The PDK used here is IHP SG13G2 with a modified .lib file: the timing, capacitance and power values were changed, while the .lef, .gds and wire RC files are unchanged. All results below are for the modified .lib, and differ from what the original PDK gives.

### src/rtl/bnn_weight_streamer.sv
// Streams a shadow store of 8-bit weight bytes to a BNN core as low/high nibble
// pairs, one nibble per enabled cycle, under host start/abort control.
module bnn_weight_streamer #(
  parameter int NUM_NEURONS = 12
) (
  input  logic       clk,
  input  logic       rst_n,
  input  logic       ena,
  input  logic       wr_en,
  input  logic [3:0] wr_addr,
  input  logic [7:0] wr_data,
  input  logic       start,
  input  logic       abort,
  output logic       load_en,
  output logic [3:0] weight_nib,
  output logic [3:0] neuron_idx,
  output logic       busy,
  output logic       done
);

  typedef enum logic [1:0] {
    S_IDLE = 2'd0,
    S_LO   = 2'd1,
    S_HI   = 2'd2,
    S_DONE = 2'd3
  } state_t;

  localparam logic [3:0] LAST_IDX = 4'(NUM_NEURONS - 1);

  // Core power-on weights; bytes beyond the table default to zero.
  function automatic logic [7:0] default_byte(input logic [3:0] idx);
    logic [7:0] val;
    case (idx)
      4'd0:    val = 8'hA0;
      4'd1:    val = 8'h41;
      4'd2:    val = 8'h7A;
      4'd3:    val = 8'h18;
      4'd4:    val = 8'hED;
      4'd5:    val = 8'hB7;
      4'd6:    val = 8'h67;
      4'd7:    val = 8'h3A;
      4'd8:    val = 8'hF9;
      4'd9:    val = 8'h62;
      4'd10:   val = 8'hF7;
      4'd11:   val = 8'h0F;
      default: val = 8'h00;
    endcase
    return val;
  endfunction

  logic [7:0] r_shadow [NUM_NEURONS];
  state_t     r_state;
  logic [3:0] r_idx;
  logic       r_load;
  logic [3:0] r_nib;
  logic       r_busy;
  logic       r_done;

  state_t     w_state_nxt;
  logic [3:0] w_idx_nxt;
  logic       w_load_nxt;
  logic [3:0] w_nib_nxt;
  logic       w_busy_nxt;
  logic       w_done_nxt;
  logic [7:0] w_byte;
  logic       w_wr_ok;

  // The shadow store is locked for the whole transfer so streamed data is stable.
  assign w_wr_ok = ena & wr_en & ~r_busy & (wr_addr <= LAST_IDX);

  // Shadow store: defaults on reset, host writes only while idle.
  always_ff @(posedge clk or negedge rst_n) begin
    if (!rst_n) begin
      for (int i = 0; i < NUM_NEURONS; i++) begin
        r_shadow[i] <= default_byte(4'(i));
      end
    end else if (w_wr_ok) begin
      r_shadow[wr_addr] <= wr_data;
    end
  end

  // State and index register; frozen while ena is low.
  always_ff @(posedge clk or negedge rst_n) begin
    if (!rst_n) begin
      r_state <= S_IDLE;
      r_idx   <= 4'd0;
    end else if (ena) begin
      r_state <= w_state_nxt;
      r_idx   <= w_idx_nxt;
    end
  end

  // Next-state and next-index decode.
  always_comb begin
    w_state_nxt = r_state;
    w_idx_nxt   = r_idx;
    case (r_state)
      S_IDLE: begin
        w_idx_nxt = 4'd0;
        if (start && !abort) begin
          w_state_nxt = S_LO;
        end else begin
          w_state_nxt = S_IDLE;
        end
      end
      S_LO: begin
        if (abort) begin
          w_state_nxt = S_IDLE;
          w_idx_nxt   = 4'd0;
        end else begin
          w_state_nxt = S_HI;
        end
      end
      S_HI: begin
        if (abort) begin
          w_state_nxt = S_IDLE;
          w_idx_nxt   = 4'd0;
        end else if (r_idx == LAST_IDX) begin
          w_state_nxt = S_DONE;
        end else begin
          w_state_nxt = S_LO;
          w_idx_nxt   = r_idx + 4'd1;
        end
      end
      S_DONE: begin
        w_state_nxt = S_IDLE;
        w_idx_nxt   = 4'd0;
      end
      default: begin
        w_state_nxt = S_IDLE;
        w_idx_nxt   = 4'd0;
      end
    endcase
  end

  // Output decode from the upcoming state so the registered outputs line up with it.
  always_comb begin
    w_load_nxt = 1'b0;
    w_nib_nxt  = 4'd0;
    w_busy_nxt = 1'b0;
    w_done_nxt = 1'b0;
    w_byte     = r_shadow[w_idx_nxt];
    case (w_state_nxt)
      S_LO: begin
        w_load_nxt = 1'b1;
        w_nib_nxt  = w_byte[3:0];
        w_busy_nxt = 1'b1;
      end
      S_HI: begin
        w_load_nxt = 1'b1;
        w_nib_nxt  = w_byte[7:4];
        w_busy_nxt = 1'b1;
      end
      S_DONE: begin
        w_busy_nxt = 1'b1;
        w_done_nxt = 1'b1;
      end
      default: begin
        w_load_nxt = 1'b0;
        w_nib_nxt  = 4'd0;
      end
    endcase
  end

  // Output registers; frozen while ena is low.
  always_ff @(posedge clk or negedge rst_n) begin
    if (!rst_n) begin
      r_load <= 1'b0;
      r_nib  <= 4'd0;
      r_busy <= 1'b0;
      r_done <= 1'b0;
    end else if (ena) begin
      r_load <= w_load_nxt;
      r_nib  <= w_nib_nxt;
      r_busy <= w_busy_nxt;
      r_done <= w_done_nxt;
    end
  end

  assign load_en    = r_load & ena;
  assign weight_nib = r_nib;
  assign neuron_idx = r_idx;
  assign busy       = r_busy;
  assign done       = r_done;

endmodule

### config.mk
export PLATFORM = ihp-sg13g2
export DESIGN_NAME = bnn_weight_streamer
export DESIGN_NICKNAME = d
export VERILOG_FILES = /design/src/rtl/bnn_weight_streamer.sv
export SDC_FILE = /design/constraint.sdc
export NUM_CORES = 1
export LEC_CHECK = 0
export ABC_AREA = 0
export CAP_MARGIN = 20
export CORE_MARGIN = 25
export CORE_UTILIZATION = 50
export DETAILED_ROUTE_END_ITERATION = 8
export DONT_BUFFER_PORTS = 1
export GPL_TIMING_DRIVEN = 0
export LIB_FILES = /design/modified/sg13g2_stdcell_typ_1p20V_25C.lib
export PLACE_DENSITY = 0.68
export SLEW_MARGIN = 5
export SYNTH_ARGS = -nofsm -noshare
export SYNTH_HDL_FRONTEND = slang
export SYNTH_SLANG_ARGS = --single-unit
### constraint.sdc
create_clock -name clk -period 3.04 [get_ports clk]
set_input_delay 0.304 -clock clk [delete_from_list [all_inputs] [get_ports clk]]
set_output_delay 0.304 -clock clk [all_outputs]
set_load 0.005 [all_outputs]
### ihp-sg13g2_excerpts/config.mk
# Some lines of ihp-sg13g2/config.mk
# The design's config.mk overrides what is set with ?=.
export DONT_USE_CELLS += \
sg13g2_lgcp_1 \
sg13g2_sighold \
sg13g2_slgcp_1 \
sg13g2_dfrbp_2
export IO_PLACER_V ?= Metal2
export IO_PLACER_H ?= Metal3
export MIN_ROUTING_LAYER    ?= Metal2
export MAX_ROUTING_LAYER    ?= Metal5
### ihp-sg13g2_excerpts/tech.lef
# Some lines of ihp-sg13g2/lef/sg13g2_tech.lef
LAYER Metal1
  TYPE ROUTING ;
  DIRECTION HORIZONTAL ;
  PITCH 0.42 ;
  WIDTH 0.16 ;
END Metal1
LAYER Metal2
  TYPE ROUTING ;
  DIRECTION VERTICAL ;
  PITCH 0.48 ;
  WIDTH 0.20 ;
END Metal2
LAYER Metal3
  TYPE ROUTING ;
  DIRECTION HORIZONTAL ;
  PITCH 0.42 ;
  WIDTH 0.20 ;
END Metal3
LAYER Metal4
  TYPE ROUTING ;
  DIRECTION VERTICAL ;
  PITCH 0.48 ;
  WIDTH 0.20 ;
END Metal4
LAYER Metal5
  TYPE ROUTING ;
  DIRECTION HORIZONTAL ;
  PITCH 0.42 ;
  WIDTH 0.20 ;
END Metal5
# Some lines of ihp-sg13g2/lef/sg13g2_stdcell.lef
SITE CoreSite
  CLASS CORE ;
  SIZE 0.48 BY 3.78 ;
END CoreSite
### ihp-sg13g2_excerpts/setRC.tcl
# Some lines of ihp-sg13g2/setRC.tcl
# kohm/um and pF/um, for estimates until the routed wires are extracted.
set_layer_rc -layer Metal2 -resistance 2.53519E-03 -capacitance 1.69121E-04
set_layer_rc -layer Metal3 -resistance 1.54329E-03 -capacitance 1.82832E-04
set_layer_rc -layer Metal4 -resistance 6.31424E-04 -capacitance 1.66454E-04
set_layer_rc -layer Metal5 -resistance 6.84051E-04 -capacitance 8.57431E-05
set_wire_rc -signal -resistance 2.07259E-03 -capacitance 1.73072E-04
set_wire_rc -clock -resistance 2.48603E-03 -capacitance 1.44812E-04
### ihp-sg13g2_excerpts/modified/cells.lib
/* modified .lib (not the original values) */
/* Excerpt of the modified library that the flow read. Cells: for some kinds of gate, the type with
   the most total area after synthesis (run 1). It also covers part of the worst setup path after
   synthesis (run 1). Some of that path's arcs have their delay table, with only the index points
   near the path's slews and loads. Of an arc's conditions, only those that set its delay on the
   path are kept. The other tables are samples, cut to their first index points. Other cells,
   attributes and tables are omitted. */
/* /design/modified/sg13g2_stdcell_typ_1p20V_25C.lib (modified) */
library (sg13g2_stdcell_typ_1p20V_25C) {
  delay_model : table_lookup;
  capacitive_load_unit (1,pf);
  leakage_power_unit : "1pW";
  time_unit : "1ns";
  voltage_unit : "1V";
  nom_voltage : 1.2;
  power_lut_template (POWER_7x7ds1) {
    variable_1 : input_transition_time;
    variable_2 : total_output_net_capacitance;
  }
  lu_table_template (TIMING_DELAY_7x7ds1) {
    variable_1 : input_net_transition;
    variable_2 : total_output_net_capacitance;
  }
  power_lut_template (passive_POWER_7x1ds1) {
    variable_1 : input_transition_time;
  }
  cell (sg13g2_a221oi_1) {
    area : 14.5152;
    cell_leakage_power : 86.8208;
    pin (Y) {
      direction : "output";
      function : "!((A1*A2)+(B1*B2)+C1)";
      timing () {
        related_pin : "B2";
        timing_sense : negative_unate;
        timing_type : combinational;
        when : "(A1 * !A2 * B1 * !C1)";
        cell_rise (TIMING_DELAY_7x7ds1) {
          index_1 ("0.0186, 0.0966");
          index_2 ("0.001, 0.0234");
          values ( \
            "0.0998225, 0.285417", \
            "0.126728, 0.313959" \
          );
        }
      }
    }
    pin (A1) {
      direction : "input";
      capacitance : 0.00269956;
    }
    pin (A2) {
      direction : "input";
      capacitance : 0.00273225;
    }
    pin (B1) {
      direction : "input";
      capacitance : 0.00266132;
    }
    pin (B2) {
      direction : "input";
      capacitance : 0.00274874;
    }
    pin (C1) {
      direction : "input";
      capacitance : 0.00259887;
    }
  }
  cell (sg13g2_and2_1) {
    area : 9.072;
    cell_leakage_power : 72.9333;
    pin (X) {
      direction : "output";
      function : "(A*B)";
      timing () {
        related_pin : "A";
        timing_sense : positive_unate;
        timing_type : combinational;
        cell_rise (TIMING_DELAY_7x7ds1) {
          index_1 ("0.0186, 0.0966, 0.174");
          index_2 ("0.001, 0.0234");
          values ( \
            "0.0609937, 0.124275", \
            "0.0906082, 0.154785", \
            "0.110042, 0.174979" \
          );
        }
      }
    }
    pin (A) {
      direction : "input";
      capacitance : 0.00310192;
    }
    pin (B) {
      direction : "input";
      capacitance : 0.00309407;
    }
  }
  cell (sg13g2_buf_1) {
    area : 7.2576;
    cell_leakage_power : 109.214;
    pin (X) {
      direction : "output";
      function : "A";
    }
    pin (A) {
      direction : "input";
      capacitance : 0.00219549;
    }
  }
  cell (sg13g2_buf_8) {
    area : 23.5872;
    pin (X) {
      direction : "output";
      function : "A";
      timing () {
        related_pin : "A";
        timing_sense : positive_unate;
        timing_type : combinational;
        cell_fall (TIMING_DELAY_7x7ds1) {
          index_1 ("0.0966, 0.174, 0.3294");
          index_2 ("0.001, 0.1872");
          values ( \
            "0.153303, 0.255435", \
            "0.191154, 0.296597", \
            "0.245831, 0.358753" \
          );
        }
      }
    }
    pin (A) {
      direction : "input";
      capacitance : 0.00830881;
    }
  }
  cell (sg13g2_dfrbpq_1) {
    area : 48.9888;
    cell_leakage_power : 377.782;
    pin (Q) {
      direction : "output";
      function : "IQ";
      timing () {
        related_pin : "CLK";
        timing_sense : non_unate;
        timing_type : rising_edge;
        cell_fall (TIMING_DELAY_7x7ds1) {
          index_1 ("0.0186, 0.0966, 0.174");
          index_2 ("0.001, 0.0234");
          values ( \
            "0.228342, 0.309495", \
            "0.284003, 0.365342", \
            "0.321422, 0.402718" \
          );
        }
      }
    }
    pin (CLK) {
      direction : "input";
      capacitance : 0.00340671;
      internal_power () {
        rise_power (passive_POWER_7x1ds1) {
          index_1 ("0.0186, 0.0966, 0.174");
          values ( \
            "0.0196633, 0.0189757, 0.0190227" \
          );
        }
      }
    }
    pin (D) {
      direction : "input";
      capacitance : 0.00174613;
    }
    pin (RESET_B) {
      direction : "input";
      capacitance : 0.00625659;
    }
    ff (IQ,IQN) {
      clear : "RESET_B'";
      clocked_on : "CLK";
      next_state : "D";
    }
  }
  cell (sg13g2_inv_1) {
    area : 5.4432;
    cell_leakage_power : 56.7029;
    pin (Y) {
      direction : "output";
      function : "!(A)";
      timing () {
        related_pin : "A";
        timing_sense : negative_unate;
        timing_type : combinational;
        cell_rise (TIMING_DELAY_7x7ds1) {
          index_1 ("0.0186, 0.0966, 0.174");
          index_2 ("0.001, 0.0234, 0.039");
          values ( \
            "0.0248833, 0.102725, 0.155046", \
            "0.0481984, 0.154129, 0.208534", \
            "0.0598458, 0.194846, 0.255597" \
          );
        }
      }
    }
    pin (A) {
      direction : "input";
      capacitance : 0.0025807;
    }
  }
  cell (sg13g2_mux2_1) {
    area : 18.144;
    cell_leakage_power : 157.657;
    pin (X) {
      direction : "output";
      function : "(!S*A0)+(S*A1)";
      internal_power () {
        related_pin : "S";
        rise_power (POWER_7x7ds1) {
          index_1 ("0.0186, 0.0966");
          index_2 ("0.001, 0.0234, 0.039");
          values ( \
            "0.0142505, 0.0148481, 0.0148912", \
            "0.0141071, 0.0146744, 0.0147661" \
          );
        }
      }
    }
    pin (A0) {
      direction : "input";
      capacitance : 0.00305861;
    }
    pin (A1) {
      direction : "input";
      capacitance : 0.00317307;
    }
    pin (S) {
      direction : "input";
      capacitance : 0.00555534;
    }
  }
  cell (sg13g2_mux4_1) {
    area : 38.1024;
    pin (X) {
      direction : "output";
      function : "(A0*(!S0*!S1))+(A1*(S0*!S1))+(A2*(!S0*S1))+(A3*(S0*S1))";
      timing () {
        related_pin : "S1";
        timing_sense : positive_unate;
        timing_type : combinational;
        when : "(!A1 * A3 * S0)";
        cell_fall (TIMING_DELAY_7x7ds1) {
          index_1 ("0.0186, 0.0966, 0.174");
          index_2 ("0.001, 0.0234");
          values ( \
            "0.0715376, 0.135987", \
            "0.0952963, 0.159671", \
            "0.111781, 0.176964" \
          );
        }
      }
    }
    pin (A0) {
      direction : "input";
      capacitance : 0.00306064;
    }
    pin (A1) {
      direction : "input";
      capacitance : 0.00303571;
    }
    pin (A2) {
      direction : "input";
      capacitance : 0.00305916;
    }
    pin (A3) {
      direction : "input";
      capacitance : 0.00312709;
    }
    pin (S0) {
      direction : "input";
      capacitance : 0.00907366;
    }
    pin (S1) {
      direction : "input";
      capacitance : 0.00551985;
    }
  }
  cell (sg13g2_nand2_1) {
    area : 7.2576;
    cell_leakage_power : 40.6228;
    pin (Y) {
      direction : "output";
      function : "!(A*B)";
    }
    pin (A) {
      direction : "input";
      capacitance : 0.00291479;
    }
    pin (B) {
      direction : "input";
      capacitance : 0.0030079;
    }
  }
  cell (sg13g2_nand4_1) {
    area : 10.8864;
    pin (Y) {
      direction : "output";
      function : "!(A*B*C*D)";
      timing () {
        related_pin : "D";
        timing_sense : negative_unate;
        timing_type : combinational;
        cell_fall (TIMING_DELAY_7x7ds1) {
          index_1 ("0.0966, 0.174, 0.3294");
          index_2 ("0.001, 0.0234, 0.039");
          values ( \
            "0.166455, 0.443677, 0.631729", \
            "0.193545, 0.479557, 0.668433", \
            "0.23331, 0.541643, 0.735268" \
          );
        }
      }
    }
    pin (A) {
      direction : "input";
      capacitance : 0.00289974;
    }
    pin (B) {
      direction : "input";
      capacitance : 0.00304044;
    }
    pin (C) {
      direction : "input";
      capacitance : 0.00305936;
    }
    pin (D) {
      direction : "input";
      capacitance : 0.00302933;
    }
  }
  cell (sg13g2_nor2_1) {
    area : 7.2576;
    cell_leakage_power : 92.0451;
    pin (Y) {
      direction : "output";
      function : "!(A+B)";
    }
    pin (A) {
      direction : "input";
      capacitance : 0.00370963;
    }
    pin (B) {
      direction : "input";
      capacitance : 0.00356125;
    }
  }
  cell (sg13g2_nor4_2) {
    area : 21.7728;
    pin (Y) {
      direction : "output";
      function : "!(A+B+C+D)";
      timing () {
        related_pin : "C";
        timing_sense : negative_unate;
        timing_type : combinational;
        cell_rise (TIMING_DELAY_7x7ds1) {
          index_1 ("0.0186, 0.0966");
          index_2 ("0.001, 0.0468");
          values ( \
            "0.128085, 0.513108", \
            "0.161231, 0.549681" \
          );
        }
      }
    }
    pin (A) {
      direction : "input";
      capacitance : 0.00702583;
    }
    pin (B) {
      direction : "input";
      capacitance : 0.00697494;
    }
    pin (C) {
      direction : "input";
      capacitance : 0.00691991;
    }
    pin (D) {
      direction : "input";
      capacitance : 0.00675144;
    }
  }
  cell (sg13g2_o21ai_1) {
    area : 9.072;
    cell_leakage_power : 63.32;
    pin (Y) {
      direction : "output";
      function : "!((A1+A2)*B1)";
      timing () {
        related_pin : "A1";
        timing_sense : negative_unate;
        timing_type : combinational;
        cell_rise (TIMING_DELAY_7x7ds1) {
          index_1 ("0.0186, 0.0966");
          index_2 ("0.001, 0.0234");
          values ( \
            "0.0675099, 0.225863", \
            "0.0963018, 0.258592" \
          );
        }
      }
      internal_power () {
        related_pin : "B1";
        rise_power (POWER_7x7ds1) {
          index_1 ("0.0186, 0.0966, 0.174");
          index_2 ("0.001, 0.0234, 0.039");
          values ( \
            "0.0027273, 0.00355435, 0.00354208", \
            "0.00248032, 0.00317425, 0.00323701", \
            "0.0027191, 0.0029413, 0.00316088" \
          );
        }
      }
    }
    pin (A1) {
      direction : "input";
      capacitance : 0.00300068;
    }
    pin (A2) {
      direction : "input";
      capacitance : 0.00297313;
    }
    pin (B1) {
      direction : "input";
      capacitance : 0.00285657;
    }
  }
  cell (sg13g2_or4_1) {
    area : 14.5152;
    cell_leakage_power : 63.2956;
    pin (X) {
      direction : "output";
      function : "(A+B+C+D)";
      timing () {
        related_pin : "A";
        timing_sense : positive_unate;
        timing_type : combinational;
        cell_rise (TIMING_DELAY_7x7ds1) {
          index_1 ("0.0186, 0.0966");
          index_2 ("0.001, 0.0234");
          values ( \
            "0.075656, 0.153654", \
            "0.123906, 0.201732" \
          );
        }
      }
    }
    pin (A) {
      direction : "input";
      capacitance : 0.00269136;
    }
    pin (B) {
      direction : "input";
      capacitance : 0.00259704;
    }
    pin (C) {
      direction : "input";
      capacitance : 0.00256297;
    }
    pin (D) {
      direction : "input";
      capacitance : 0.00247758;
    }
  }
  cell (sg13g2_xor2_1) {
    area : 14.5152;
    cell_leakage_power : 96.1048;
    pin (X) {
      direction : "output";
      function : "(A^B)";
      timing () {
        related_pin : "A";
        timing_sense : non_unate;
        timing_type : combinational;
        cell_rise (TIMING_DELAY_7x7ds1) {
          index_1 ("0.0186, 0.0966");
          index_2 ("0.001, 0.0234, 0.039");
          values ( \
            "0.0828039, 0.26884, 0.396257", \
            "0.123149, 0.315511, 0.443342" \
          );
        }
      }
    }
    pin (A) {
      direction : "input";
      capacitance : 0.00545801;
    }
    pin (B) {
      direction : "input";
      capacitance : 0.00487883;
    }
  }
}
Results with the modified .lib:
After elaboration in Yosys (flattened, before gate mapping). Index checks and enable logic that the tools add are counted. W data, S select, Z words.

Bits in registers: 109. Input port bits: 18. Output and inout port bits: 11. Logic and storage cells: 63.

Add/subtract/negate cells: 1. $lt $le $gt $ge: 4. Equal/unequal tests: 7. Muxes and demuxes: 19. Bitwise logic cells: 7. Reduce and logical (&&, ||, !) cells: 7.

Operator list (count): $bwmux W96 (1); $bmux W8 S4 (1); $demux W8 S4 (1); $mux W8 (3); $mux W4 (3); $pmux W4 S3 (1); $ge A5 B5 Y1 const B (2); $not A4 Y5 (2); $eq A2 B2 Y1 const B (4); $pmux W2 S4 (1); $pmux W4 S2 (1); $mux W2 (3); $lt A5 B1 Y1 const B (1); $add A4 B1 Y4 const B (1); $and A1 B1 Y1 (4); $eq A2 B1 Y1 const B (2); $eq A4 B4 Y1 const B (1); $le A4 B4 Y1 const B (1); $mux W1 (4); $reduce_or A2 Y1 (2); $reduce_or A3 Y1 (1); $logic_and A1 B1 Y1 (2); $logic_not A2 Y1 (1); $logic_not A1 Y1 (1); $not A1 Y1 (1).

Logic depth before layout (Yosys ltp). Gate-level depths: netlist (run 1).

Depth in word-level cells: 9. Mapped depth: 11. Depth with buffers taken out: 7.

Least setup slack after synthesis (run 1). No wires, ideal clock.

Path type: register -> register. From: register r_state[0]. To: register r_nib[3] (netlist: weight_nib[3]). Setup time: 0.217 ns. Arrival: 1.868 ns. Required time: 2.823 ns. Slack: 0.955 ns. Cell stages (with the launch flop): 10. Path buffers: 2. Clock period less this slack: 2.085 ns. Cell sequence: dfrbpq_1 -> buf_16 -> nor2_2 -> nand2_2 -> nor4_2 -> nor2_2 -> buf_8 -> mux4_1 -> a221oi_1 -> nand4_1.

Word-level cells in the longest chain between the ends: 8. Elaborated cells between the ends (all ways): 14. Those cells by class: 5 x eq/ne; 6 x mux; 1 x bitwise; 2 x reduce/logical.

Ends and longest elaborated chain: start, declared (RTL line 52) `state_t r_state;`; start signal, assigned (RTL line 88) `r_state <= w_state_nxt;`; $eq A2 B2 Y1 / $logic_not A2 Y1 (equally long branches) (RTL line 97) `case (r_state)`; $reduce_or A2 Y1 (no line); $pmux W4 S3 (RTL line 97); $not A4 Y5 (not written as such) (RTL line 142) `w_byte = r_shadow[w_idx_nxt];`; $bmux W8 S4 (RTL line 142); $mux W8 (not written as such) (2 in series) (RTL line 142); $pmux W4 S2 * (RTL line 143) `case (w_state_nxt)`; end signal, assigned (RTL line 174) `r_nib <= w_nib_nxt;`; end, declared (RTL line 55) `logic [3:0] r_nib;`.

Mark *: on every way between the ends. The rest lies on a longest branch, timed or not. The select of a mux whose other input is x is not followed. A chain may end at the register's enable or synchronous reset.

Final worst setup path (run 1).
From: register r_busy (netlist: busy). To: register r_shadow[92] in the netlist's numbering.

Word-level cells in the longest chain between the ends: 3.

Ends and longest elaborated chain: start, declared (RTL line 56) `logic r_busy;`; start signal, assigned (RTL line 175) `r_busy <= w_busy_nxt;`; $not A1 Y1 (RTL line 69) `assign w_wr_ok = ena & wr_en & ~r_busy & (wr_addr <= LAST_IDX);`; $and A1 B1 Y1 (2 in series) (RTL line 69); end signal, assigned by index (RTL line 75) `r_shadow[i] <= default_byte(4'(i));`; end signal, assigned by index (RTL line 78) `r_shadow[wr_addr] <= wr_data;`; end, declared (RTL line 51) `logic [7:0] r_shadow [NUM_NEURONS];`.

Every way passes these cells.

Cells and area after synthesis (run 1), for the excerpt's cell types.
Instances and area: dfrbpq_1 (count 109, area of all instances 5339.8 um^2); mux2_1 (count 41, area of all instances 743.9 um^2); o21ai_1 (count 77, area of all instances 698.5 um^2); nand2_1 (count 74, area of all instances 537.1 um^2); mux4_1 (count 13, area of all instances 495.3 um^2); inv_1 (count 39, area of all instances 212.3 um^2); nor2_1 (count 25, area of all instances 181.4 um^2); a221oi_1 (count 10, area of all instances 145.2 um^2); buf_1 (count 20, area of all instances 145.2 um^2); and2_1 (count 13, area of all instances 117.9 um^2); buf_8 (count 4, area of all instances 94.3 um^2); nand4_1 (count 6, area of all instances 65.3 um^2); or4_1 (count 2, area of all instances 29.0 um^2); nor4_2 (count 1, area of all instances 21.8 um^2); xor2_1 (count 1, area of all instances 14.5 um^2); other types (22) (count 92, area of all instances 1082.9 um^2); total (count 527, area of all instances 9924.5 um^2).

Worst setup path after synthesis (run 1), arc by arc. No wires, ideal clock.

Path type: register -> register. Launch clock arrival: 0.0000 ns.

Arc by arc: dfrbpq_1 (arc CLK->Q, edges rise->fall, input slew 0.0000 ns, load 0.0163 pF, arc delay 0.2703 ns, output arrival 0.2703 ns); buf_16 (arc A->X, edges fall->fall, input slew 0.0862 ns, load 0.0368 pF, arc delay 0.1556 ns, output arrival 0.4259 ns); nor2_2 (arc A->Y, edges fall->rise, input slew 0.0384 ns, load 0.0211 pF, arc delay 0.1498 ns, output arrival 0.5757 ns); nand2_2 (arc B->Y, edges rise->fall, input slew 0.1469 ns, load 0.0123 pF, arc delay 0.1481 ns, output arrival 0.7238 ns); nor4_2 (arc C->Y, edges fall->rise, input slew 0.0952 ns, load 0.0178 pF, arc delay 0.3035 ns, output arrival 1.0274 ns); nor2_2 (arc A->Y, edges rise->fall, input slew 0.3039 ns, load 0.0302 pF, arc delay 0.2365 ns, output arrival 1.2639 ns); buf_8 (arc A->X, edges fall->fall, input slew 0.1647 ns, load 0.0520 pF, arc delay 0.2154 ns, output arrival 1.4793 ns); mux4_1 (arc S1->X, edges fall->fall, input slew 0.0612 ns, load 0.0027 pF, arc delay 0.0894 ns, output arrival 1.5686 ns); a221oi_1 (arc B2->Y, edges fall->rise, input slew 0.0308 ns, load 0.0032 pF, arc delay 0.1219 ns, output arrival 1.6905 ns); nand4_1 (arc D->Y, edges rise->fall, input slew 0.1019 ns, load 0.0018 pF, arc delay 0.1777 ns, output arrival 1.8683 ns).

Arrival: 1.8683 ns. Required time: 2.8233 ns. Slack: 0.9550 ns.

Results with the modified .lib:
==> metrics.cfg, run 1 <==
[timing]
fmax_ghz=0.345
worst_slack_ns=0.142
hold_slack_ns=-0.0174
drv_slew=0
finalCriticalPeriod_ns=2.90
finalSetupViolCount=0
hold_viol_final=8
drv_fanout=1
relSlewSlack_pct=78.9
fin_crit_sh_pct=95.3
tightest_slew_ns=0.528
rsz0062_at_grt=true
skew_ns=0.0129

[clock_network]
htree_levels=4
clock_sinks=109
clk_pin_slew_ns=0.06
clock_latency_ns=0.49
cts_tree=built
cts_root_buf=buf_8
cts_buffers=17
clockBufferDepth=2

[setup_path]
crit_fanout=8
critPathArrivalTime_ns=3.20
path_class=reg -> reg
cp-end-kind=flop
startpoint_type=flop
ff2ff_path_depth=7
r2r_start=busy$_DFFE_PN0P_
r2r_slack_ns=0.14
cp.required_ns=3.34
crit-reg2reg-capture=r_shadow[92]$_DFFE_PN0P_

[run_status]
status=complete, but fails checks
violations=negative hold slack, max-fanout violations

[power_and_ir_drop]
p_int_uw=5370
sequentialPowerShare_pct=67.9
p_total_uw=6080
power_leakage_uw=0.434
irDropWorstVdd_v=0.0103
p_clk_share_pct=24.6
p_switching_uw=709
power_density_nw_per_um2=545
pwr-share-comb_pct=7.5
sw_frac_of_total_pct=11.7

[final_layout]
fillCellCount=977
drive_above_1_share_pct=11.0
num_antenna_cells=0
multi_input_area_um2=3860
stdcell_area_um2=11200
finalNetCount=606
syn_to_final_growth_pct=12.5
final-seq-area_um2=5340

[yosys]
yosysSeqAreaShare_pct=53.8
syn_inst=527
syn_nets=545
ys_types=37
yosysWarnings=1
syn-cell-area_um2=9920
synth_seq_cells=109
synth.avg_cell_area_um2=18.8

[floorplan]
core_area_um2=19100
die_area_um2=36400
nWellTaps=0
rows=36
pin_count=29
initial_core_util_pct=52.0
die_x_um=191
die_y_um=191

[grt]
overflow=0
track_usage_pct=7.77
antenna_found_initial=0
grt_max_degree=110
grt_pass1_vias=4278
grt_pass1_wl_um=31400

[placed_design]
pre_cts_ws_ns=-0.819
placed_area_um2=10100
hpwl_um=15000
gp_congestion=0.490
port-buffer-count=0

[drt]
wl_per_cell_um=35.0
drtAntennaViolNets=0
wl_metal3_um=9720
drt_iter0_drc=288
wl_metal4_um=1020
drt-pass1-iter-count=4
metal2_length_um=9860
route.detailed.drc=0
drt-total-wl_um=20600
post_drt_via_cell_ratio=7.28
via_count=4285

[min_path]
worst_hold_path_type=in -> async

[run]
cap_violations=0

==> flip-flops by register name (all words and copies together) (netlist names) <==
register / flops
neuron_idx: 4
weight_nib: 4
r_shadow: 96
r_state: 2
r_load: 1
busy: 1
done: 1
==> worst max path at each step <==
stage | end | depth (start not counted) | slack (ns) | from
finish | r_shadow[92]$_DFFE_PN0P_ | 7 | 0.14 | busy$_DFFE_PN0P_
floorplan | weight_nib[3]$_DFFE_PN0P_ | 9 | 0.96 | r_state[0]$_DFFE_PN0P_
detailed placement | weight_nib[0]$_DFFE_PN0P_ | 14 | -0.82 | r_state[0]$_DFFE_PN0P_
CTS | weight_nib[0]$_DFFE_PN0P_ | 14 | 0.006 | r_state[0]$_DFFE_PN0P_
global placement | r_shadow[93]$_DFFE_PN1P_ | 7 | 0.40 | ena
global route | r_shadow[92]$_DFFE_PN0P_ | 7 | -0.18 | busy$_DFFE_PN0P_
==> cells by family after synthesis <==
kind of cell / count (synthesis) / share of synthesized area (%)
xor+xnor: 1 / 0.146
flops: 109 / 53.8
compound gates: 114 / 11.3
simple gates: 169 / 14.7
buf+inv: 79 / 7.37
mux: 55 / 12.7
==> per-stage QoR <==
step,setup TNS [ns],util (%),std cells
after global routing,-2.13,58.5,589
after detailed placement,-7.76,53.1,556
after floorplan,0,-,527
final,0,58.5,589
after global placement,0,52.0,527
after CTS,0,58.0,584
==> cells in the mapped netlist <==
| cell type | number | share of area (%) |
|---|---|---|
| or2_1 | 1 | 0.091 |
| nand3b_1 | 3 | 0.38 |
| or4_1 | 2 | 0.29 |
| buf_2 | 7 | 0.64 |
| nand2_1 | 74 | 5.4 |
| xor2_1 | 1 | 0.15 |
| mux2_1 | 41 | 7.5 |
| and3_1 | 6 | 0.77 |
| nand4_1 | 6 | 0.66 |
| nand3_1 | 7 | 0.64 |
| buf_1 | 20 | 1.5 |
| nand2_2 | 6 | 0.66 |
| mux2_2 | 1 | 0.20 |
| inv_2 | 1 | 0.073 |
| a21o_1 | 3 | 0.38 |
| nor4_1 | 3 | 0.33 |
| buf_8 | 4 | 0.95 |
| and2_1 | 13 | 1.2 |
| nor4_2 | 1 | 0.22 |
| a22oi_1 | 7 | 0.77 |
| o21ai_1 | 77 | 7.0 |
| or4_2 | 1 | 0.16 |
| a21oi_2 | 2 | 0.29 |
| nor2_1 | 25 | 1.8 |
| nor3_1 | 5 | 0.46 |
| or2_2 | 1 | 0.11 |
| buf_16 | 3 | 1.4 |
| nor3_2 | 1 | 0.16 |
| nand2b_1 | 8 | 0.73 |
| buf_4 | 5 | 0.73 |
| nor2b_1 | 4 | 0.37 |
| nor2_2 | 2 | 0.22 |
| inv_1 | 39 | 2.1 |
| dfrbpq_1 | 109 | 54 |
| a21oi_1 | 15 | 1.4 |
| a221oi_1 | 10 | 1.5 |
| mux4_1 | 13 | 5.0 |
==> layer usage <==
metal | part of all wire, % | up-vias | global-route usage, %
Metal5 | 0 | - | 0
Metal4 | 4.9 | 0 | 0.159
Metal3 | 47 | 152 | 12.7
Metal2 | 48 | 2102 | 18.9
Metal1 | - | 2031 | -
==> power groups by stage <==
stage / sequential (uW) / clock, uW / combinational, uW
after detailed placement: 4190 / 0 / 436
after global routing: 4150 / 1560 / 493
after floorplan: 4160 / 0 / 364
final: 4130 / 1490 / 456
after CTS: 4130 / 1500 / 444
after global placement: 4180 / 0 / 414
==> area by class of cell <==
type	count	share of cell area, %
Buffer	39	4.58
Clock buffer	20	7.10
Inverter	40	1.97
Multi-Input combinational cell	339	34.6
Sequential cell	109	47.8
Timing Repair Buffer	42	3.97
==> critical path: stages, from the launching register on <==
cell and delay, ns:
dfrbpq_1 0.31, nand3b_1 0.47, nor3_1 0.57, nand2_1 0.48, buf_1 0.29, buf_1 0.35, nand2_1 0.17, o21ai_1 0.06
==> layout by cell type (no fill, tap or decap), types with 10 or more instances in the layout <==
| cell | count |
|---|---|
| a21oi_1 | 15 |
| a221oi_1 | 10 |
| and2_1 | 13 |
| buf_1 | 45 |
| buf_16 | 19 |
| buf_2 | 12 |
| dfrbpq_1 | 109 |
| inv_1 | 39 |
| mux2_1 | 41 |
| mux4_1 | 13 |
| nand2_1 | 73 |
| nor2_1 | 25 |
| o21ai_1 | 77 |
==> what timing repair did <==
action,CTS,global route
gates resized for setup,8,8
hold buffers,6,2
setup endpoints to repair,5,32
endpoints found under the hold margin,12,2
setup buffers,2,3
pin swaps,1,4
gates cloned,0,0
No activity file was read; power rests on OpenSTA's default activity.
==> inputs of run 2 (changes only) <==
--- a/config.mk
+++ b/config.mk
@@ -14,6 +14,7 @@
 export GPL_TIMING_DRIVEN = 0
 export LIB_FILES = /design/modified/sg13g2_stdcell_typ_1p20V_25C.lib
 export PLACE_DENSITY = 0.68
+export REMOVE_ABC_BUFFERS = 1
 export SLEW_MARGIN = 5
 export SYNTH_ARGS = -nofsm -noshare
 export SYNTH_HDL_FRONTEND = slang
Results with the modified .lib:
==> run 2 against run 1 <==
  * The flow still finishes with violations (negative hold slack, max-fanout violations)
  * Clock power about the same
  * Critical path depth is 4 higher
  * Register-to-register slack improved by 0.07 ns
  * Core utilization fell by 2.1 points
  * Setup slack improved by 0.070 ns
  * Clock-buffer cell count stayed put
  * Global-route usage fell by 0.46 points
  * Sequential cell count did not move
  * Clock skew decreased by 0.0089 ns
  * Non-clock buffer count shrank 20
  * Maximum frequency increased by 2.5%
  * Final cell count decreased by 3.4%
==> metrics.cfg, run 2 (same netlist as run 1, synthesis figures left out) <==
[placed_design]
pre_cts_ws_ns=-0.0647
port-buffer-count=0
gp_congestion=0.516
placed_cells_incl_taps=524
hpwl_um=13700

[timing]
tightest_slew_ns=0.637
worst_slack_ns=0.212
fmax_ghz=0.354
fin_crit_sh_pct=93.0
skew_ns=0.00401
hold_slack_ns=-0.0167
finalCriticalPeriod_ns=2.83
drv_slew=0
hold_viol_final=15
finalSetupViolCount=0
relSlewSlack_pct=74.6
rsz0062_at_grt=false
drv_fanout=1

[clock_network]
clk_pin_slew_ns=0.05
htree_levels=4
clock_sinks=109
cts_tree=built
cts_root_buf=buf_8
clock_latency_ns=0.48
clockBufferDepth=2
cts_buffers=17

[final_layout]
drive_above_1_share_pct=7.03
syn_to_final_growth_pct=8.48
num_antenna_cells=0
layout_common_cells=dfrbpq_1, o21ai_1, nand2_1, buf_1, mux2_1
largest-register=r_shadow
final_common_cell=dfrbpq_1
largest_reg_flops=96
finalNetCount=586
final_cells=569

[setup_path]
cp.required_ns=3.32
startpoint_type=flop
crit_start=r_state[0]$_DFFE_PN0P_
critPathArrivalTime_ns=3.11
path_class=reg -> reg
r2r_start=r_state[0]$_DFFE_PN0P_
cp-end-kind=flop
crit_fanout=8

[power_and_ir_drop]
power_leakage_uw=0.440
irDropWorstVdd_v=0.00482
power_density_nw_per_um2=560

[min_path]
worst_hold_path_type=in -> async

[grt]
track_usage_pct=7.32
grt_pass1_wl_um=29900
grt_max_degree=110
antenna_found_initial=0
overflow=0
grt_pass1_vias=4098

[drt]
drt-total-wl_um=19700
drt-pass1-iter-count=5
route.detailed.drc=0
wl_metal3_um=9140
post_drt_via_cell_ratio=7.26
wl_per_cell_um=34.6
via_count=4133
wl_metal4_um=1030
drt_iter0_drc=286
metal2_length_um=9550
drtAntennaViolNets=0

[floorplan]
die_area_um2=36400
die_x_um=191
initial_core_util_pct=52.0
rows=36
nWellTaps=0
die_y_um=191
pin_count=29
core_area_um2=19100

[run_status]
violations=negative hold slack, max-fanout violations
status=complete, but fails checks

[run]
cap_violations=0

## run 2: power breakdown
group | total [uW] | switching, uW | internal (uW)
combinational | 418 | 157 | 261
clock | 1480 | 438 | 1040
sequential | 4140 | 89.7 | 4050
total | 6030 | 685 | 5350
## run 2: timing repair
action | 4_1_cts | 5_1_grt
pin swaps | 1 | 0
hold endpoints to repair | 94 | 0
hold buffers | 10 | 0
resized for setup | 2 | 5
endpoints found under the setup margin | 3 | 4
cloned | 0 | 0
setup buffers | 3 | 0
## run 2: layout make-up
class                      instances  area [um2]
multi-input combinational        339        3850
fill                            1015        8310
sequential                       109        5340
timing repair buffer              61         561
inverter                          40         220
clock buffer                      20         793
## run 2: final timing paths
path	endpoint	slack [ns]	depth (start not counted)
max	weight_nib[3]$_DFFE_PN0P_	0.21	11
min	r_shadow[42]$_DFFE_PN1P_	-0.02	0
max reg2reg	weight_nib[3]$_DFFE_PN0P_	0.21	11
min reg2reg	r_shadow[26]$_DFFE_PN0P_	0.41	1
max in group asynchronous	r_shadow[78]$_DFFE_PN1P_	2.94	0
min in group clk	r_shadow[72]$_DFFE_PN0P_	0.07	2
## run 2: through the flow
stage	setup TNS [ns]	utilization, %	total power (uW)	area [um2]
floorplan	0	-	4490	9410
global placement	0	49.4	4550	9410
detailed placement	-0.154	50.7	4580	9670
CTS	0	55.9	6040	10700
global route	0	56.4	6160	10800
finish	0	56.4	6030	10800
## run 2: worst max-delay path, cell delays in order, from the launching register on
cell and delay, ns:
dfrbpq_1 0.32, buf_1 0.27, and2_1 0.11, a22oi_1 0.13, buf_1 0.32, and2_1 0.13
buf_1 0.36, buf_2 0.40, nand2b_1 0.17, nand3_1 0.11, nand3b_1 0.18, nand4_1 0.12
## run 2: metal layers
metal	part of all wire (%)	vias up	global-route usage, %
Metal1	-	2005	-
Metal2	48	1976	17.6
Metal3	46	152	12.1
Metal4	5.2	0	0.196
Metal5	0	-	0
==> inputs of run 3 (changes only) <==
--- a/config.mk
+++ b/config.mk
@@ -5,7 +5,7 @@
 export SDC_FILE = /design/constraint.sdc
 export NUM_CORES = 1
 export LEC_CHECK = 0
-export ABC_AREA = 0
+export ABC_AREA = 1
 export CAP_MARGIN = 20
 export CORE_MARGIN = 25
 export CORE_UTILIZATION = 50
@@ -15,7 +15,7 @@
 export LIB_FILES = /design/modified/sg13g2_stdcell_typ_1p20V_25C.lib
 export PLACE_DENSITY = 0.68
 export REMOVE_ABC_BUFFERS = 1
-export SLEW_MARGIN = 5
+export SLEW_MARGIN = 20
 export SYNTH_ARGS = -nofsm -noshare
 export SYNTH_HDL_FRONTEND = slang
 export SYNTH_SLANG_ARGS = --single-unit
Results with the modified .lib:
==> run 3 against run 2 <==
  * Global-route usage increased by 0.61 points
  * Core utilization grew 0.12 points
  * Routed wire length up 8.5%
  * Hold slack better by 0.0077 ns
  * Non-clock buffer count grew 17
  * Largest cell class unchanged
  * Via count is 14% higher
  * Maximum frequency rose by 2.3%
  * Clock-buffer cell count unchanged
  * Critical path depth rose by 6
  * The run still ends with negative hold slack, max-fanout violations unresolved
  * Highest routed layer unchanged
==> metrics.cfg, run 3 <==
[grt]
overflow=0
antenna_found_initial=0
grt_max_degree=110
grt_pass1_wl_um=32300
grt_pass1_vias=4561
track_usage_pct=7.93

[final_layout]
largest_reg_flops=96
final_cells=687
final_common_cell=a21oi_1
syn_to_final_growth_pct=8.59
fillCellCount=1021
finalNetCount=704
drive_above_1_share_pct=6.40
layout_common_cells=a21oi_1, dfrbpq_1, nor2_1, o21ai_1, nand2_1
utilization_pct=56.6
largest-register=r_shadow
stdcell_area_um2=10800
num_antenna_cells=0

[floorplan]
die_x_um=191
core_area_um2=19100
die_y_um=191
initial_core_util_pct=52.1
pin_count=29
nWellTaps=0
die_area_um2=36600
rows=36

[yosys]
ys_types=29
syn-cell-area_um2=9970
syn_inst=642
synth_seq_cells=109
synth_common_cells=a21oi_1, dfrbpq_1, nor2_1, o21ai_1, nand2_1
yosysSeqAreaShare_pct=53.6
synth_top_area_share_pct=53.6
yosysWarnings=1
yosysMostFrequentCell=a21oi_1
yosys.area.top_type=dfrbpq_1
synth.avg_cell_area_um2=15.5
synthTopCellsByArea=dfrbpq_1, a21oi_1, nor2_1, o21ai_1, nand2_1
synth-main-ff-cell=dfrbpq_1

[run_status]
status=complete, but fails checks
violations=negative hold slack, max-fanout violations

[drt]
via_count=4710
route.detailed.drc=0
drt-pass1-iter-count=4
drt_iter0_drc=254
drtAntennaViolNets=0
drt-total-wl_um=21400
wl_per_cell_um=31.1
post_drt_via_cell_ratio=6.86

[placed_design]
port-buffer-count=0
placed_area_um2=9760
hpwl_um=15000
gp_congestion=0.505
placed_cells_incl_taps=646

[setup_path]
startpoint_type=flop
crit_fanout=8
critPathArrivalTime_ns=3.07
path_class=reg -> reg
cp.required_ns=3.34
cp-end-kind=flop

[power_and_ir_drop]
irDropWorstVdd_v=0.00637
sw_frac_of_total_pct=12.9
power_density_nw_per_um2=581
sequentialPowerShare_pct=67.3
p_int_uw=5470
pwr-share-comb_pct=9.2
p_clk_share_pct=23.5
power_leakage_uw=0.447
p_total_uw=6290
p_switching_uw=814

[timing]
hold_viol_final=2
rsz0062_at_grt=false
fin_crit_sh_pct=90.9
fmax_ghz=0.362
skew_ns=0.00800
hold_slack_ns=-0.00896
relSlewSlack_pct=82.9
drv_slew=0
drv_fanout=1
finalCriticalPeriod_ns=2.76
finalSetupViolCount=0
tightest_slew_ns=0.428

[clock_network]
clockBufferDepth=2
cts_buffers=17
htree_levels=4
cts_root_buf=buf_8
clock_sinks=109
clk_pin_slew_ns=0.05
clock_latency_ns=0.48
cts_tree=built

[run]
cap_violations=0

[min_path]
worst_hold_path_type=in -> async

-- run 3: cell count changes in the layout (fill, tap and decap cells not counted), moves of 6 or more --
cell / previous run / this run
mux2_1: 41 / 2
a221oi_1: 10 / 2
nand2_1: 74 / 62
nor2_1: 25 / 91
inv_1: 39 / 58
buf_1: 47 / 61
mux4_1: 13 / 0
nand2_2: 6 / 0
o21ai_1: 77 / 69
nand4_1: 6 / 0
a21oi_1: 15 / 143
-- run 3: what timing repair did --
action                     CTS  global route
hold buffers                10             1
setup endpoints to repair    4             4
pin swaps                    1             1
hold endpoints to repair    87             1
gates resized for setup      5             4
setup buffers                1             2
-- run 3: final timing paths --
path | start | endpoint | slack (ns) | cells after the start
worst min register to register | r_shadow[87]$_DFFE_PN0P_ | r_shadow[87]$_DFFE_PN0P_ | 0.41 | 1
worst max register to register | neuron_idx[2]$_DFFE_PN0P_ | weight_nib[2]$_DFFE_PN0P_ | 0.28 | 17
min in group clk | wr_data[1] | r_shadow[81]$_DFFE_PN0P_ | 0.02 | 2
worst max-delay path | neuron_idx[2]$_DFFE_PN0P_ | weight_nib[2]$_DFFE_PN0P_ | 0.28 | 17
worst min-delay path | rst_n | r_shadow[46]$_DFFE_PN1P_ | -0.009 | 0
max in group asynchronous | rst_n | r_shadow[12]$_DFFE_PN1P_ | 2.91 | 0
-- run 3: power groups by stage --
stage | Sequential, uW | Clock (uW) | Combinational, uW
2_1_floorplan | 4260 | 0 | 419
3_3_place_gp | 4270 | 0 | 510
3_5_place_dp | 4280 | 0 | 538
4_1_cts | 4230 | 1490 | 567
5_1_grt | 4250 | 1540 | 645
6_report | 4230 | 1480 | 578
-- run 3: cells by family after synthesis --
group | after synthesis | share of synthesized area, %
muxes | 2 | 0.364
AOI/OAI and AO/OA | 232 | 21.8
and+or+nand+nor | 184 | 14.3
DFF | 109 | 53.6
buffers and inverters | 115 | 9.92
-- run 3: worst max-delay path, cell delays in order (launching register included) --
cell	delay [ns]
dfrbpq_2	0.34
inv_1	0.12
and3_2	0.13
and2_1	0.09
a21oi_2	0.11
buf_4	0.23
buf_4	0.23
inv_8	0.04
buf_1	0.17
buf_2	0.23
buf_2	0.23
a21oi_1	0.09
a21oi_1	0.07
o21ai_1	0.07
nand2_1	0.13
a21oi_1	0.14
inv_1	0.09
a21oi_1	0.07
-- run 3: area by class of cell --
class	count	area [um2]	share of cell area, %
multi-input combinational	418	3640	33.6
inverter	62	363	3.35
timing repair buffer	78	688	6.35
clock buffer	20	793	7.32
sequential	109	5340	49.3
-- run 3: per-stage QoR --
step	worst slack [ns]	setup TNS, ns	hold slack [ns]
3_3_place_gp	-0.168	-0.387	0.398
3_5_place_dp	-0.422	-0.996	0.393
4_1_cts	0.0482	0	0.0134
5_1_grt	0.0147	0	0.0305
6_report	0.276	0	-0.00896
2_1_floorplan	0.788	0	0.380
-- run 3: routing by layer --
layer / routed length, um / track usage [%]
Metal3: 9590 / 12.5
Metal4: 1190 / 0.110
Metal2: 10600 / 20.0
Metal5: 0 / 0
